## src/rtl/mem_access_arbiter.sv

```systemverilog
// mem_access_arbiter
//   Round-robin arbiter sharing one single-port scratch memory between
//   NUM_REQ requesters. One access is accepted per two cycles: an ARB cycle
//   picks the winner, the following ACCESS cycle drives the registered
//   memory strobes and the one-hot gnt pulse. Read returns are routed back
//   to the originating requester RD_LATENCY cycles after the rd_en cycle.
//
//   Optional build macro MEM_ARB_LOCK_EN: adds req_lock; a locked winner
//   keeps top priority and chip_sel stays high between its accesses.
//
// Ports:
//   clk, reset                    clock, synchronous active-high reset
//   req/req_we                    per-requester request and write select
//   req_addr/req_wdata            packed per-requester address / write data
//   req_lock (MEM_ARB_LOCK_EN)    per-requester burst lock
//   gnt                           one-hot accept pulse (ACCESS cycle)
//   rd_valid/rd_data              one-hot read-return pulse and its data
//   mem_address/mem_data_out      memory address / write data
//   mem_wr_en/mem_rd_en           memory write / read strobes
//   mem_chip_sel                  memory select
//   mem_rdata                     memory read data
module mem_access_arbiter #(
  parameter int NUM_REQ    = 2,
  parameter int ADDR_W     = 11,
  parameter int DATA_W     = 16,
  parameter int RD_LATENCY = 1
) (
  input  logic                      clk,
  input  logic                      reset,
  input  logic [NUM_REQ-1:0]        req,
  input  logic [NUM_REQ-1:0]        req_we,
  input  logic [NUM_REQ*ADDR_W-1:0] req_addr,
  input  logic [NUM_REQ*DATA_W-1:0] req_wdata,
`ifdef MEM_ARB_LOCK_EN
  input  logic [NUM_REQ-1:0]        req_lock,
`endif
  output logic [NUM_REQ-1:0]        gnt,
  output logic [NUM_REQ-1:0]        rd_valid,
  output logic [DATA_W-1:0]         rd_data,
  output logic [ADDR_W-1:0]         mem_address,
  output logic [DATA_W-1:0]         mem_data_out,
  output logic                      mem_wr_en,
  output logic                      mem_rd_en,
  output logic                      mem_chip_sel,
  input  logic [DATA_W-1:0]         mem_rdata
);

  localparam int IDW = (NUM_REQ > 1) ? $clog2(NUM_REQ) : 1;

  typedef enum logic {ARB, ACCESS} state_t;

  state_t             state_q, state_d;
  logic [IDW-1:0]     ptr_q, ptr_d;
  logic [IDW-1:0]     wid_q, wid_d;
  logic [NUM_REQ-1:0] gnt_q, gnt_d;
  logic [ADDR_W-1:0]  addr_q, addr_d;
  logic [DATA_W-1:0]  wdata_q, wdata_d;
  logic               wr_q, wr_d;
  logic               rd_q, rd_d;
  logic               cs_q, cs_d;
  logic [DATA_W-1:0]  rd_data_q;
`ifdef MEM_ARB_LOCK_EN
  logic               lock_q, lock_d;
`endif

  // Read-return pipeline: stage RD_LATENCY-1 lines up with mem_rdata.
  logic               pipe_vld_q [RD_LATENCY];
  logic [IDW-1:0]     pipe_id_q  [RD_LATENCY];

  logic               found;
  logic [IDW-1:0]     win;
  int                 idx;
  logic [IDW-1:0]     idx_b;

  function automatic logic [IDW-1:0] next_id(input logic [IDW-1:0] id);
    if (int'(id) == NUM_REQ - 1) return '0;
    return id + 1'b1;
  endfunction

  always_comb begin
    found = 1'b0;
    win   = '0;
    idx   = 0;
    idx_b = '0;
    // Search upward from the pointer, wrapping modulo NUM_REQ.
    for (int i = 0; i < NUM_REQ; i++) begin
      idx = int'(ptr_q) + i;
      if (idx >= NUM_REQ) idx = idx - NUM_REQ;
      idx_b = IDW'(idx);
      if (!found && req[idx_b]) begin
        found = 1'b1;
        win   = idx_b;
      end
    end
  end

  always_comb begin
    state_d = state_q;
    ptr_d   = ptr_q;
    wid_d   = wid_q;
    gnt_d   = '0;
    addr_d  = '0;
    wdata_d = '0;
    wr_d    = 1'b0;
    rd_d    = 1'b0;
    cs_d    = 1'b0;
`ifdef MEM_ARB_LOCK_EN
    lock_d  = lock_q;
`endif
    case (state_q)
      ARB: begin
        if (found) begin
          addr_d     = req_addr[win*ADDR_W +: ADDR_W];
          wdata_d    = req_wdata[win*DATA_W +: DATA_W];
          wr_d       = req_we[win];
          rd_d       = !req_we[win];
          cs_d       = 1'b1;
          gnt_d[win] = 1'b1;
          wid_d      = win;
          ptr_d      = next_id(win);
          state_d    = ACCESS;
`ifdef MEM_ARB_LOCK_EN
          lock_d = req_lock[win];
          if (req_lock[win]) ptr_d = win;
        end else begin
          lock_d = 1'b0;
`endif
        end
      end
      default: begin
        // ACCESS: strobes are live this cycle; req is not looked at
        // except to see whether a burst lock is still held.
        state_d = ARB;
`ifdef MEM_ARB_LOCK_EN
        if (lock_q) begin
          if (req[wid_q] && req_lock[wid_q]) cs_d = 1'b1;
          else                               ptr_d = next_id(wid_q);
        end
`endif
      end
    endcase
  end

  always_ff @(posedge clk) begin
    if (reset) begin
      state_q   <= ARB;
      ptr_q     <= '0;
      wid_q     <= '0;
      gnt_q     <= '0;
      addr_q    <= '0;
      wdata_q   <= '0;
      wr_q      <= 1'b0;
      rd_q      <= 1'b0;
      cs_q      <= 1'b0;
      rd_data_q <= '0;
`ifdef MEM_ARB_LOCK_EN
      lock_q    <= 1'b0;
`endif
      for (int i = 0; i < RD_LATENCY; i++) begin
        pipe_vld_q[i] <= 1'b0;
        pipe_id_q[i]  <= '0;
      end
    end else begin
      state_q <= state_d;
      ptr_q   <= ptr_d;
      wid_q   <= wid_d;
      gnt_q   <= gnt_d;
      addr_q  <= addr_d;
      wdata_q <= wdata_d;
      wr_q    <= wr_d;
      rd_q    <= rd_d;
      cs_q    <= cs_d;
`ifdef MEM_ARB_LOCK_EN
      lock_q  <= lock_d;
`endif
      // rd_q is only ever high in ACCESS, so it marks the read strobe cycle.
      pipe_vld_q[0] <= rd_q;
      pipe_id_q[0]  <= wid_q;
      for (int i = 1; i < RD_LATENCY; i++) begin
        pipe_vld_q[i] <= pipe_vld_q[i-1];
        pipe_id_q[i]  <= pipe_id_q[i-1];
      end
      if (pipe_vld_q[RD_LATENCY-1]) rd_data_q <= mem_rdata;
    end
  end

  always_comb begin
    rd_valid = '0;
    if (pipe_vld_q[RD_LATENCY-1]) rd_valid[pipe_id_q[RD_LATENCY-1]] = 1'b1;
  end

  // Return data comes straight from the memory in the return cycle and is
  // held afterwards.
  assign rd_data      = pipe_vld_q[RD_LATENCY-1] ? mem_rdata : rd_data_q;
  assign gnt          = gnt_q;
  assign mem_address  = addr_q;
  assign mem_data_out = wdata_q;
  assign mem_wr_en    = wr_q;
  assign mem_rd_en    = rd_q;
  assign mem_chip_sel = cs_q;

endmodule

```

## config.mk

```make
export PLATFORM = ihp-sg13g2
export DESIGN_NAME = mem_access_arbiter
export DESIGN_NICKNAME = d
export VERILOG_FILES = /design/src/rtl/mem_access_arbiter.sv
export SDC_FILE = /design/constraint.sdc
export NUM_CORES = 1
export LEC_CHECK = 0
export ABC_AREA = 0
export BUFFER_PORTS_ARGS = -buffer_cell sg13g2_buf_2
export CAP_MARGIN = 25
export CORE_ASPECT_RATIO = 1.5
export CORE_MARGIN = 24
export CORE_UTILIZATION = 43
export DETAILED_ROUTE_END_ITERATION = 6
export PLACE_DENSITY = 0.77
export SLEW_MARGIN = 10
export SYNTH_ARGS = -nofsm -noshare
export SYNTH_HDL_FRONTEND = slang
export SYNTH_SLANG_ARGS = --single-unit
```

## constraint.sdc

```tcl
create_clock -name clk -period 1.6 [get_ports clk]
set_input_delay 0.16 -clock clk [delete_from_list [all_inputs] [get_ports clk]]
set_output_delay 0.16 -clock clk [all_outputs]
set_load 0.01 [all_outputs]
```

# [Word level (Yosys, flattened, before mapping)]
# Memories as Yosys holds them, arrays and structs flattened.
# Cells that the tools add are included.
[classes] shifts=2 bitwise=2 n_addsub=4 n_mux=31 reduce_logical=10 eq_ne=0 n_div=0 mul=1 magnitude_cmp=8
[op_table] op="$shiftx 32x6->16" n=1
[op_table] op="$mux 1" n=27
[op_table] op="$shiftx 22x6->11" n=1
[op_table] op="$mux 16" n=1
[op_table] op="$lt 1x2->1 const B" n=4
[op_table] op="$mul 1x4->5 const B" n=1
[op_table] op="$logic_and 1x1->1" n=3
[op_table] op="$reduce_or 3->1" n=1
[op_table] op="$add 1x1->2 const B" n=1
[op_table] op="$demux 1 s1" n=2
[op_table] op="$ge 1x1->1 const B" n=2
[op_table] op="$ge 1x2->1 const B" n=1
[op_table] op="$ge 2x2->1 const B" n=1
[op_table] op="$logic_not 1->1" n=2
[op_table] op="$mux 2" n=1
[op_table] op="$not 1->1" n=2
[op_table] op="$reduce_and 2->1" n=1
[op_table] op="$reduce_or 1->1" n=2
[op_table] op="$reduce_or 2->1" n=1
[op_table] op="$sub 1x1->1 const B" n=2
[op_table] op="$add 1x1->1 const B" n=1
[word_totals] elab_cells=69 input_bits=76 memories=2 mem_bits_rw=2 latchBits=0 ff_bits=50 romBits=0 out_inout_bits=50
[mem_list] name="pipe_id_q" depth=1 width=1 read_ports=1 rd_clocked_by_memory_dff=0 wr=1 line_no="68" source="logic [IDW-1:0] pipe_id_q [RD_LATENCY];"
[mem_list] name="pipe_vld_q" depth=1 width=1 read_ports=1 rd_clocked_by_memory_dff=0 wr=1 line_no="67" source="logic pipe_vld_q [RD_LATENCY];"

# [Depth between registers and ports, before layout]
# Gate-level depths: netlist of run 1.
[logic_depth] word_depth=12 ltp_mapped=5 ltp_nobuf=3

# [Worst setup path before layout of run 1]
# Ideal clock, no wire load.
[synth_path] path_type="register -> register" start="register ptr_q" end="register rd_q (netlist: mem_rd_en)" path_buffers=1 synth_period_minus_slack_ps=724 setup_ps=120 setup_slack_ps=876 path_stages_with_launch=5 arrival_time_ps=604 t_required_ps=1480 cell_sequence="dfrbpq_1 -> nand2b_1 -> buf_2 -> nand3_1 -> and4_1"
[synth_between] elab_chain_len=11 word_cells_on_any_way=22 classes_between="3 x add/sub; 2 x order compare; 12 x mux; 1 x bitwise; 4 x reduce/logical"
[synth_rtl] item="start, declared" line_no="53" source="logic [IDW-1:0] ptr_q, ptr_d;"
[synth_rtl] item="start signal, assigned" line_no="165" source="ptr_q <= ptr_d;"
[synth_rtl] item="$ge 1x2->1 or $sub 1x1->1 (tied branches)" line_no="88" source="if (idx >= NUM_REQ) idx = idx - NUM_REQ;"
[synth_rtl] item="$mux 1" line_no="88"
[synth_rtl] item="$mux 1 (not written as such) (2 in a row)" line_no="90" source="if (!found && req[idx_b]) begin"
[synth_rtl] item="$mux 1" line_no="90"
[synth_rtl] item="$logic_not 1->1" line_no="90"
[synth_rtl] item="$logic_and 1x1->1" line_no="90"
[synth_rtl] item="$mux 1" line_no="90"
[synth_rtl] item="$mux 1 (not written as such) (2 in a row)" line_no="116" source="rd_d = !req_we[win];"
[synth_rtl] item="$logic_not 1->1" line_no="116"
[synth_rtl] item="end signal, assigned" line_no="171" source="rd_q <= rd_d;"
[synth_rtl] item="end, declared" line_no="59" source="logic rd_q, rd_d;"
# Parallel ways exist; a longest one is shown, timed or not. The select of a mux whose other input is x is not followed.
# A chain may end at the register's enable or synchronous reset.

# [Final worst setup path of run 1]
[layout_path] start="memory pipe_vld_q[0]" end="output port rd_data[10]"
[layout_between] elab_chain_len=2
[layout_rtl] item="start, declared" line_no="67"
[layout_rtl] item="$mem_v2 1x1"
[layout_rtl] item="$mux 16"
[layout_rtl] item="end, declared" line_no="39" source="output logic [DATA_W-1:0] rd_data,"
# No other way between the ends.

==> impl_results.md, run 1 <==
* Status: finished, final reports clean
* Crit path max-delay family: buffers and inverters
* Most common library cell in the layout ignoring fill and taps: buf_2
* Worst IR drop on VDD at approximately 0.0054 V
* Crit-path cells: buf_1 > mux2_1 > buf_2
* Die height at about 170 um
* Compound-Gate Fraction of Synth Area at about an eighth
* Yosys reg bits at between 50 and 60
* Boundary Pins at between 100 and 150
* Clock sinks at 52
* Hold-fix buffers, CTS at 0
* Area after DPL at roughly 5600 um^2
* DRC at 0
* Mapped Avg Cell Area at roughly 20 um^2
* DR WL/cell at between 20 and 30 um
* Vias at a little under 2000
* Antenna-violating nets left at 0
* Most frequent cells in the layout: buf_2 (125), dfrbpq_1 (52), tiehi (52), a21oi_1 (29)
* Slowest CP cell: mux2_1
* GR Overflow Total at 0
* RSZ-0062 raised after global routing: false
* PortBufs at around 130
* Mux contribution to synthesized area at under 10%
* Clock Latency Late Sink at around 0.23 ns
* Post-synthesis simple-gate area fraction at between 10 and 15%
* Pwr dens at ~450 nW/um^2
* Max Freq at just under 900 MHz
* Critical-path maximum fanout at 8
* Share of cells above drive strength 1 at around 33%
* Reg clk slew, reported paths at approximately 0.05 ns
* CP bufs+invs at 2
* RePlAce Congestion at roughly 0.55
* Combinational family with the most area after synthesis: simple AND/OR/NAND/NOR gates
* Antenna cells at 0
* Fill cells at between 500 and 600
* Worst setup EP type: primary output
* H-tree levels at 3
* Total GRT Usage at approximately 6.4%
* CORE AREA at 9390 um^2
* Initial Utilization at 44.4%
* Vias/cell at 4.88
* Max-fanout violation count at 0
* Worst Tran Pin Value at ~0.22 ns
* Drt pass-1 iters at 4
* Area grow syn2layout at 38.8%
* Root buffer cell: buf_4
* Critical Path RT at ~1.4 ns
* TritonCTS Buffers at 9
* Nets at 479
* CP peak stage delay at roughly 0.23 ns
* TAP cells at 0
* Final Cell Area at a little under 6000 um^2
* MaxCap Viol Count at 0
* Final period utilization at approximately 70%
* Die W at 128 um
* Endpoints failing hold at 0
* Vias in the first global route at 2065
* Clock Skews at 0.00343 ns
* Largest net degree at the start of global routing at 9
* Slew HR at approximately 91%
* Syn Inst Count at roughly 210
* Mapped Area at around 4200 um^2
* Sequential share of the synthesized area at approximately three fifths
* Hold Crit Class: in2reg
* Post-DP HPWL at 8.78 mm
* Row count at 31
* Post-CTS sizing at 0
* Crit path DAT at roughly 0.98 ns
* Post-synthesis cell type count at 21
* Post-Route Setup TNS at 0 ns
* Tmin final at 1.14 ns
* Xor/xnor share of the synthesized area at 0%
* Fin. max-slew vios at 0
* Startpoint Class: flip-flop
* Starting DRC count in detailed routing at approximately 110
* Final setup violation count at 0
* Static leakage at 256 nW
* Die footprint at approximately 22000 um^2
* First-pass GRT wire length at between 10 and 15 mm
* CTS max path bufs at 2
* Number of warnings issued by yosys at 1
* # Post-CTS Setup Buffers at 0
* Detailed Route WL at around 10 mm
* Worst setup path class: reg2out
* CTS tree: done
* Initial antenna violation count at 0
==> state kept, by name (all words and copies together) (netlist names) <==
signal / count
wid_q: 1
gnt: 2
pipe_vld_q: 1
ptr_q: 1
mem_wr_en: 1
pipe_id_q: 1
mem_address: 11
mem_chip_sel: 1
mem_rd_en: 1
rd_data_q: 16
mem_data_out: 16
==> where the power goes <==
group	internal [mW]	switching (mW)	total [mW]
clock network	0.215	0.259	0.474
logic	0.139	0.150	0.290
registers	1.83	0.0125	1.84
==> layer usage <==
layer / global-route usage [%] / vias to the layer above / wire (um)
Metal1: - / 1103 / -
Metal2: 17.4 / 841 / 6030
Metal3: 9.14 / 31 / 3990
Metal4: 0 / 0 / 147
Metal5: 0 / - / 0
==> synthesized netlist by cell type <==
master / count / area share (%)
nor2b_2: 1 / 0.30
and4_1: 1 / 0.35
nor2_1: 3 / 0.52
buf_8: 4 / 2.3
inv_1: 2 / 0.26
nor3_1: 1 / 0.22
dfrbpq_1: 52 / 61
mux2_1: 17 / 7.4
nand2b_1: 2 / 0.43
buf_2: 9 / 2.0
nand3_1: 28 / 6.1
tiehi: 1 / 0.17
o21ai_1: 28 / 6.1
buf_1: 4 / 0.70
and2_1: 1 / 0.22
nor2b_1: 20 / 4.3
buf_4: 2 / 0.70
a21oi_1: 29 / 6.3
nand2_1: 1 / 0.17
or2_1: 1 / 0.22
a22oi_1: 1 / 0.26
==> final timing paths <==
check / cells after the start / start / slack, ns / end
setup reg to reg: 5 / ptr_q$_SDFFE_PP0P_ / 0.54 / mem_data_out[3]$_SDFF_PP0_
hold reg to reg: 1 / mem_rd_en$_SDFF_PP0_ / 0.27 / pipe_vld_q[0]$_SDFF_PP0_
hold / removal: 2 / reset / 0.06 / ptr_q$_SDFFE_PP0P_
setup / recovery: 3 / pipe_vld_q[0]$_SDFF_PP0_ / 0.46 / rd_data[10]
==> cell type report <==
| type | count | area, um^2 | share of cell area, % |
|---|---|---|---|
| clock buffers | 9 | 131 | 2.26 |
| clock inverters | 4 | 21.8 | 0.376 |
| inverters | 2 | 10.9 | 0.188 |
| multi-input cells | 134 | 1370 | 23.7 |
| flip-flops and latches | 52 | 2550 | 44.0 |
| tie cells | 52 | 377 | 6.52 |
| repair buffers | 152 | 1330 | 23.0 |
==> metrics by stage <==
stage	util [%]	total power, mW	hold slack (ns)	instances	setup slack, ns
floorplan	-	2.02	0.258	259	0.876
global placement	60.0	2.15	0.262	392	0.497
detailed placement	60.0	2.16	0.263	392	0.453
CTS	61.7	2.63	0.0552	405	0.432
global route	61.7	2.71	0.0463	405	0.360
finish	61.7	2.61	0.0632	405	0.455
==> logic make-up (layout without fill, tap and decap cells) <==
logic type             Yosys count  in the layout
multiplexers                    17             17
buffers and inverters           21            167
other                            1             52
AND/OR/NAND/NOR                 59             59
flip-flops                      52             52
AO/OA/AOI/OAI                   58             58
No activity file was read; power rests on OpenSTA's default activity.
==> run 2: changes to the inputs <==
CORE_UTILIZATION = 42   (was 43)
PLACE_DENSITY = 0.79   (was 0.77)
clock period = 0.95 ns   (was 1.6 ns; I/O delays follow)
==> run 2 against run 1 <==
Against the previous run:
- worst setup slack got worse by 0.45 ns
- die area rose by 1.6%
- sequential power rose by 68%
- core utilization rose by 1.2 points
- register-to-register slack got worse by 0.46 ns
- first-iteration DRC count rose by 11%
- largest cell class unchanged
- global-route usage rose by 0.53 points
==> impl_results.md, run 2 (same netlist as run 1, synthesis figures left out) <==
* Status: finished, final reports clean
* Root buffer cell: buf_4
* GR Overflow Total at 0 (unchanged)
* Area grow syn2layout at 43.1%
* Clock Skews at 0.00480 ns (+0.00137 ns)
* RePlAce Congestion at 0.553 (-0.20%)
* Die footprint at 22000 um^2 (+1.6%)
* Startpoint Class: flip-flop
* Reg2reg start: mem_chip_sel$_SDFF_PP0_
* Largest net degree at the start of global routing at 9 (unchanged)
* Seq pwr share at 69.6% (-1.1 points)
* Most frequent cells in the layout: buf_2 (127), tiehi (52), dfrbpq_1 (50), buf_1 (34), a21oi_1 (29)
* Max Freq at between 1000 and 1500 MHz
* Hold Crit Class: in2reg
* Nets at 492 (+2.7%)
* CTS tree: done
* P_int at 3.70 mW (+69%)
* Slowest CP cell: dfrbpq_2
* Vias in the first global route at 2155 (+4.4%)
* Worst IR drop on VDD at 0.0150 V (+180%)
* Tmin final at about 0.95 ns
* Vias/cell at 4.87 (about the same)
* Drt pass-1 iters at 4 (unchanged)
* Die W at 129 um (+0.74%)
* Reg clk slew, reported paths at 0.05 ns (about the same)
* Final period utilization at between 90% and 100%
* Antenna-violating nets left at 0 (unchanged)
* Worst setup EP type: primary output
* Static leakage at 256 nW (about the same)
* Worst setup path class: reg2out
* Initial antenna violation count at 0 (unchanged)
* Fin. max-slew vios at 0 (unchanged)
* Most common library cell in the layout ignoring fill and taps: buf_2
* Clock sinks at 52 (unchanged)
* Critical path endpoint: rd_data[3]
* PortBufs at 125 (unchanged)
* Max-fanout violation count at 0 (unchanged)
* Final Instance Count excl. Fillers at 418 (+3.2%)
* H-tree levels at 3 (unchanged)
* Hold-fix buffers, CTS at 0 (unchanged)
* Final setup violation count at 0 (unchanged)
* Initial Utilization at 43.9% (-0.53 points)
* Multi-input gate area at 1380 um^2 (+0.66%)
* CTS max path bufs at 2 (unchanged)
* Post-DP HPWL at 9.24 mm (+5.2%)
* Worst Tran Pin Value at 0.183 ns (-0.0402 ns)
* Die height at 170 um (+0.84%)
* Post-Route Setup TNS at 0 ns (unchanged)
* CP peak stage delay at 0.21 ns (-0.02 ns)
* Endpoints failing hold at 0 (unchanged)
* Row count at 31 (unchanged)
* Starting DRC count in detailed routing at 118 (+11%)
* Reg2reg end: mem_address[9]$_SDFF_PP0_
* TritonCTS Buffers at 9 (unchanged)
* Crit-path cells: buf_4 > mux2_1 > buf_2
* Antenna cells at 0 (unchanged)
* DRC at 0 (unchanged)
* Metal4 routed WL at 126 um (-14%)
* Vias at 2037 (+3.1%)
* Flop-to-flop setup slack at 0.08 ns (-0.46 ns)
* Critical Path RT at 0.85 ns (-0.59 ns)
* CORE AREA at 9510 um^2 (+1.2%)
* Worst setup path startpoint: pipe_vld_q[0]$_SDFF_PP0_
* Share of cells above drive strength 1 at 34.7% (+1.4 points)
* Routed wl Metal3 at 4.16 mm (+4.1%)
* RSZ-0062 raised after global routing: true
* Detailed Route WL at 11.2 mm (+9.8%)
* Slew HR at 92.7% (+1.6 points)
* TAP cells at 0 (unchanged)
* Dpl cells at 396 (+1.0%)
* Boundary Pins at 126 (unchanged)
* Crit path DAT at 0.85 ns (-0.13 ns)
* Total GRT Usage at 6.94% (+0.53 points)
* Seq. cell area at 2550 um^2 (+0.14%)
* Clock Latency Late Sink at 0.23 ns (about the same)
* R2r worst-path depth at 5 (unchanged)
* Pwr dens at 747 nW/um^2 (+66%)
* Critical-path maximum fanout at 8 (unchanged)
* MaxCap Viol Count at 0 (unchanged)
* DR WL/cell at 26.7 um (+6.4%)
* Switching power total at 0.759 mW (+80%)
* Fraction of power consumed by the clock network at 18.6% (+0.4 points)
* First-pass GRT wire length at 16.0 mm (+8.5%)
* Combinational group share of total power at 11.8% (+0.7 points)
* Fill cells at 495 (-1.8%)
* WL Metal2 at 6.88 mm (+14%)
* Sw frac at 17.0% (+0.83 points)
==> run 2: worst min path at each step <==
stage                    startpoint  depth (start not counted)                           to  slack, ns
2_1_floorplan          req_addr[21]                          2   mem_address[10]$_SDFF_PP0_       0.21
3_3_place_gp   mem_rd_en$_SDFF_PP0_                          1     pipe_vld_q[0]$_SDFF_PP0_       0.26
3_5_place_dp   mem_rd_en$_SDFF_PP0_                          1     pipe_vld_q[0]$_SDFF_PP0_       0.27
4_1_cts               req_wdata[28]                          3  mem_data_out[12]$_SDFF_PP0_       0.02
5_1_grt               req_wdata[28]                          3  mem_data_out[12]$_SDFF_PP0_       0.01
6_report              req_wdata[28]                          3  mem_data_out[12]$_SDFF_PP0_       0.04
==> run 2: area by class of cell <==
type / count / area share [%]
sequential: 52 / 42.7
multi-input combinational: 134 / 23.2
clock inverter: 4 / 0.365
timing repair buffer: 165 / 25.1
tie: 52 / 6.32
inverter: 2 / 0.182
clock buffer: 9 / 2.19
==> run 2: timing repair <==
action	CTS	global route
setup endpoints to repair	16	31
gates cloned	0	0
gates resized for setup	8	4
setup buffers	5	4
==> run 2: critical path, delay by kind of cell (launching register included) <==
| family | cells | cell delay, ns |
|---|---|---|
| buf+inv | 2 | 0.23 |
| mux | 1 | 0.19 |
| flops | 1 | 0.21 |
==> run 2: through the flow <==
| stage | hold slack (ns) | utilization [%] | cell area [um^2] | setup WS, ns | power (mW) |
|---|---|---|---|---|---|
| 4_1_cts | 0.0216 | 62.3 | 5930 | -0.0110 | 4.49 |
| 5_1_grt | 0.0101 | 62.8 | 5970 | -0.0675 | 4.63 |
| 3_3_place_gp | 0.265 | 59.6 | 5670 | 0.124 | 3.63 |
| 2_1_floorplan | 0.206 | - | 4540 | 0.226 | 3.40 |
| 3_5_place_dp | 0.270 | 59.7 | 5680 | 0.0337 | 3.65 |
| 6_report | 0.0350 | 62.8 | 5970 | 0.00271 | 4.46 |
==> run 2: power by group through the flow <==
stage | Combinational [mW] | Sequential (mW) | Clock (mW)
floorplan | 0.244 | 3.16 | 0
global placement | 0.487 | 3.14 | 0
detailed placement | 0.502 | 3.14 | 0
CTS | 0.519 | 3.10 | 0.864
global route | 0.581 | 3.11 | 0.943
finish | 0.527 | 3.10 | 0.831
==> run 2: per-layer routing <==
metal / global-route usage, % / up-vias / part of all wire (%)
Metal1: - / 1131 / -
Metal2: 19.7 / 877 / 62
Metal3: 9.15 / 29 / 37
Metal4: 0 / 0 / 1.1
Metal5: 0 / - / 0
==> run 3: changes to the inputs <==
CELL_PAD_IN_SITES_DETAIL_PLACEMENT = 2   (was default)
CELL_PAD_IN_SITES_GLOBAL_PLACEMENT = 2   (was default)
CORE_UTILIZATION = 27   (was 42)
PLACE_DENSITY = 0.8   (was 0.79)
==> run 3 against run 2 <==
Against the previous run:
- sequential power barely moved
- maximum frequency rose by 6.7%
- clock-buffer cell count did not move
- core utilization fell by 23 points
==> impl_results.md, run 3 (same netlist as run 1, synthesis figures left out) <==
* Antenna-violating nets left at 0 (unchanged)
* Die height at 200 um (+18%)
* Row count at 39 (+26%)
* Area after DPL at 5730 um^2 (+1.0%)
* DRC at 0 (unchanged)
* Worst Tran Pin Value at 0.193 ns (+0.0102 ns)
* Total GRT Usage at 5.92% (-1.0 points)
* Worst setup path class: reg2reg
* Crit-path cells: nand2b_1 > buf_2 > buf_4 > nand3_1 > a21oi_1
* WHS Path Cells at 3 (unchanged)
* Reg2reg start: ptr_q$_SDFFE_PP0P_
* Antenna cells at 0 (unchanged)
* WL Metal2 at 7.80 mm (+13%)
* GR Overflow Total at 0 (unchanged)
* Max-fanout violation count at 0 (unchanged)
* Crit path DAT at 0.94 ns (+0.09 ns)
* CORE AREA at 14900 um^2 (+57%)
* Die W at 150 um (+16%)
* H-tree levels at 3 (unchanged)
* DR WL/cell at 31.5 um (+18%)
* Final period utilization at 93.4% (-6.3 points)
* Fill cells at 1032 (+110%)
* Critical-path maximum fanout at 7 (-1)
* Initial antenna violation count at 0 (unchanged)
* Most frequent cells in the layout: buf_2 (128), tiehi (52), dfrbpq_1 (51), a21oi_1 (29)
* First-pass GRT wire length at 18.5 mm (+15%)
* Routed wl Metal3 at 4.99 mm (+20%)
* Tmin final at 0.888 ns (-0.0595 ns)
* Worst IR drop on VDD at 0.00850 V (-43%)
* Vias/cell at 5.05 (+3.7%)
* Most common library cell in the layout ignoring fill and taps: buf_2
* CTS tree: done
* Final setup violation count at 0 (unchanged)
* Reg clk slew, reported paths at 0.03 ns (-0.02 ns)
* Worst setup path startpoint: ptr_q$_SDFFE_PP0P_
* Starting DRC count in detailed routing at 114 (-3.4%)
* Initial Utilization at 27.9% (-16 points)
* RePlAce Congestion at 0.526 (-4.7%)
* Worst setup EP type: flip-flop
* MaxCap Viol Count at 0 (unchanged)
* Startpoint Class: flip-flop
* Multi-input gate area at 1380 um^2 (-0.39%)
* Uppermost layer routed: Metal4
* Status: finished, final reports clean
* Critical Path RT at 1.00 ns (+0.15 ns)
* TritonCTS Buffers at 9 (unchanged)
* Metal4 routed WL at 105 um (-17%)
* Vias at 2072 (+1.7%)
* Pwr dens at 815 nW/um^2 (+9.0%)
* Share of cells above drive strength 1 at 36.1% (+1.4 points)
* Largest net degree at the start of global routing at 9 (unchanged)
* Slowest CP cell: dfrbpq_1
* Detailed Route WL at 12.9 mm (+16%)
* Die footprint at 29900 um^2 (+36%)
* Hold Crit Start: req_wdata[25]
* Endpoints failing hold at 0 (unchanged)
* # Post-CTS Setup Buffers at 0 (-5)
* Drt pass-1 iters at 4 (unchanged)
* Vias in the first global route at 2250 (+4.4%)
* Boundary Pins at 126 (unchanged)
* Slew HR at 92.3% (-0.41 points)
* Nets at 484 (-1.6%)
* Hold-fix buffers, CTS at 0 (unchanged)
* CTS max path bufs at 2 (unchanged)
* RSZ-0062 raised after global routing: false
* Post-DP HPWL at 10.9 mm (+18%)
* R2r worst-path depth at 5 (unchanged)
* CP peak stage delay at 0.21 ns (about the same)
* Post-layout util at 40.3% (-23 points)
* Max Freq at 1130 MHz (+6.7%)
* TAP cells at 0 (unchanged)
* Area grow syn2layout at 44.1%
* Clock sinks at 52 (unchanged)
* Fin. max-slew vios at 0 (unchanged)
* PortBufs at 125 (unchanged)
* Seq. cell area at 2550 um^2 (about the same)
* Clock Skews at 0.00203 ns (-0.00277 ns)
* Clock Latency Late Sink at 0.18 ns (-0.05 ns)
* Root buffer cell: buf_8
* Final Cell Area at 6010 um^2 (+0.73%)
* Static leakage at 575 nW (+120%)
* Hold Crit Class: in2reg
[run 3: timing repair]
item	CTS	global route
setup endpoints to repair	4	34
pin swaps	0	0
gates resized for setup	0	9
[run 3: path summary, 6_finish.rpt]
path	to	slack, ns
max	mem_address[6]$_SDFF_PP0_	0.06
max reg2reg	mem_address[6]$_SDFF_PP0_	0.06
min	mem_data_out[9]$_SDFF_PP0_	0.1
min reg2reg	pipe_vld_q[0]$_SDFF_PP0_	0.27
[run 3: per-layer routing]
layer / track usage, % / vias up
Metal1: - / 1118
Metal2: 16.7 / 932
Metal3: 7.96 / 22
Metal4: 0 / 0
Metal5: 0 / -
[run 3: cell type report]
class | count | area share (%)
Sequential cell | 52 | 42.4
Tie cell | 52 | 6.27
Clock inverter | 4 | 0.362
Clock buffer | 9 | 3.53
Inverter | 2 | 0.181
Multi-Input combinational cell | 134 | 22.9
Timing Repair Buffer | 157 | 24.4
[run 3: worst max-delay path, delay by kind of cell, from the launching register on]
family / cells / cell delay, ns
AO/OA/AOI/OAI: 1 / 0.09
buffers and inverters: 2 / 0.23
flip-flops: 1 / 0.21
AND/OR/NAND/NOR: 2 / 0.24
[run 3: stage by stage]
stage	power [mW]	cells	hold slack [ns]	setup slack [ns]	setup TNS, ns
2_1_floorplan	3.40	259	0.206	0.226	0
3_3_place_gp	3.67	397	0.263	0.0833	0
3_5_place_dp	3.69	397	0.266	0.0228	0
4_1_cts	4.95	410	0.0866	-0.00379	-0.00770
5_1_grt	5.11	410	0.0824	0.00332	0
6_report	4.90	410	0.0973	0.0623	0
[run 3: power by group]
group          total (mW)  internal [mW]  switching, mW
registers            3.12           3.10         0.0218
logic               0.549          0.265          0.283
clock network        1.23          0.709          0.524
total                4.90           4.07          0.829
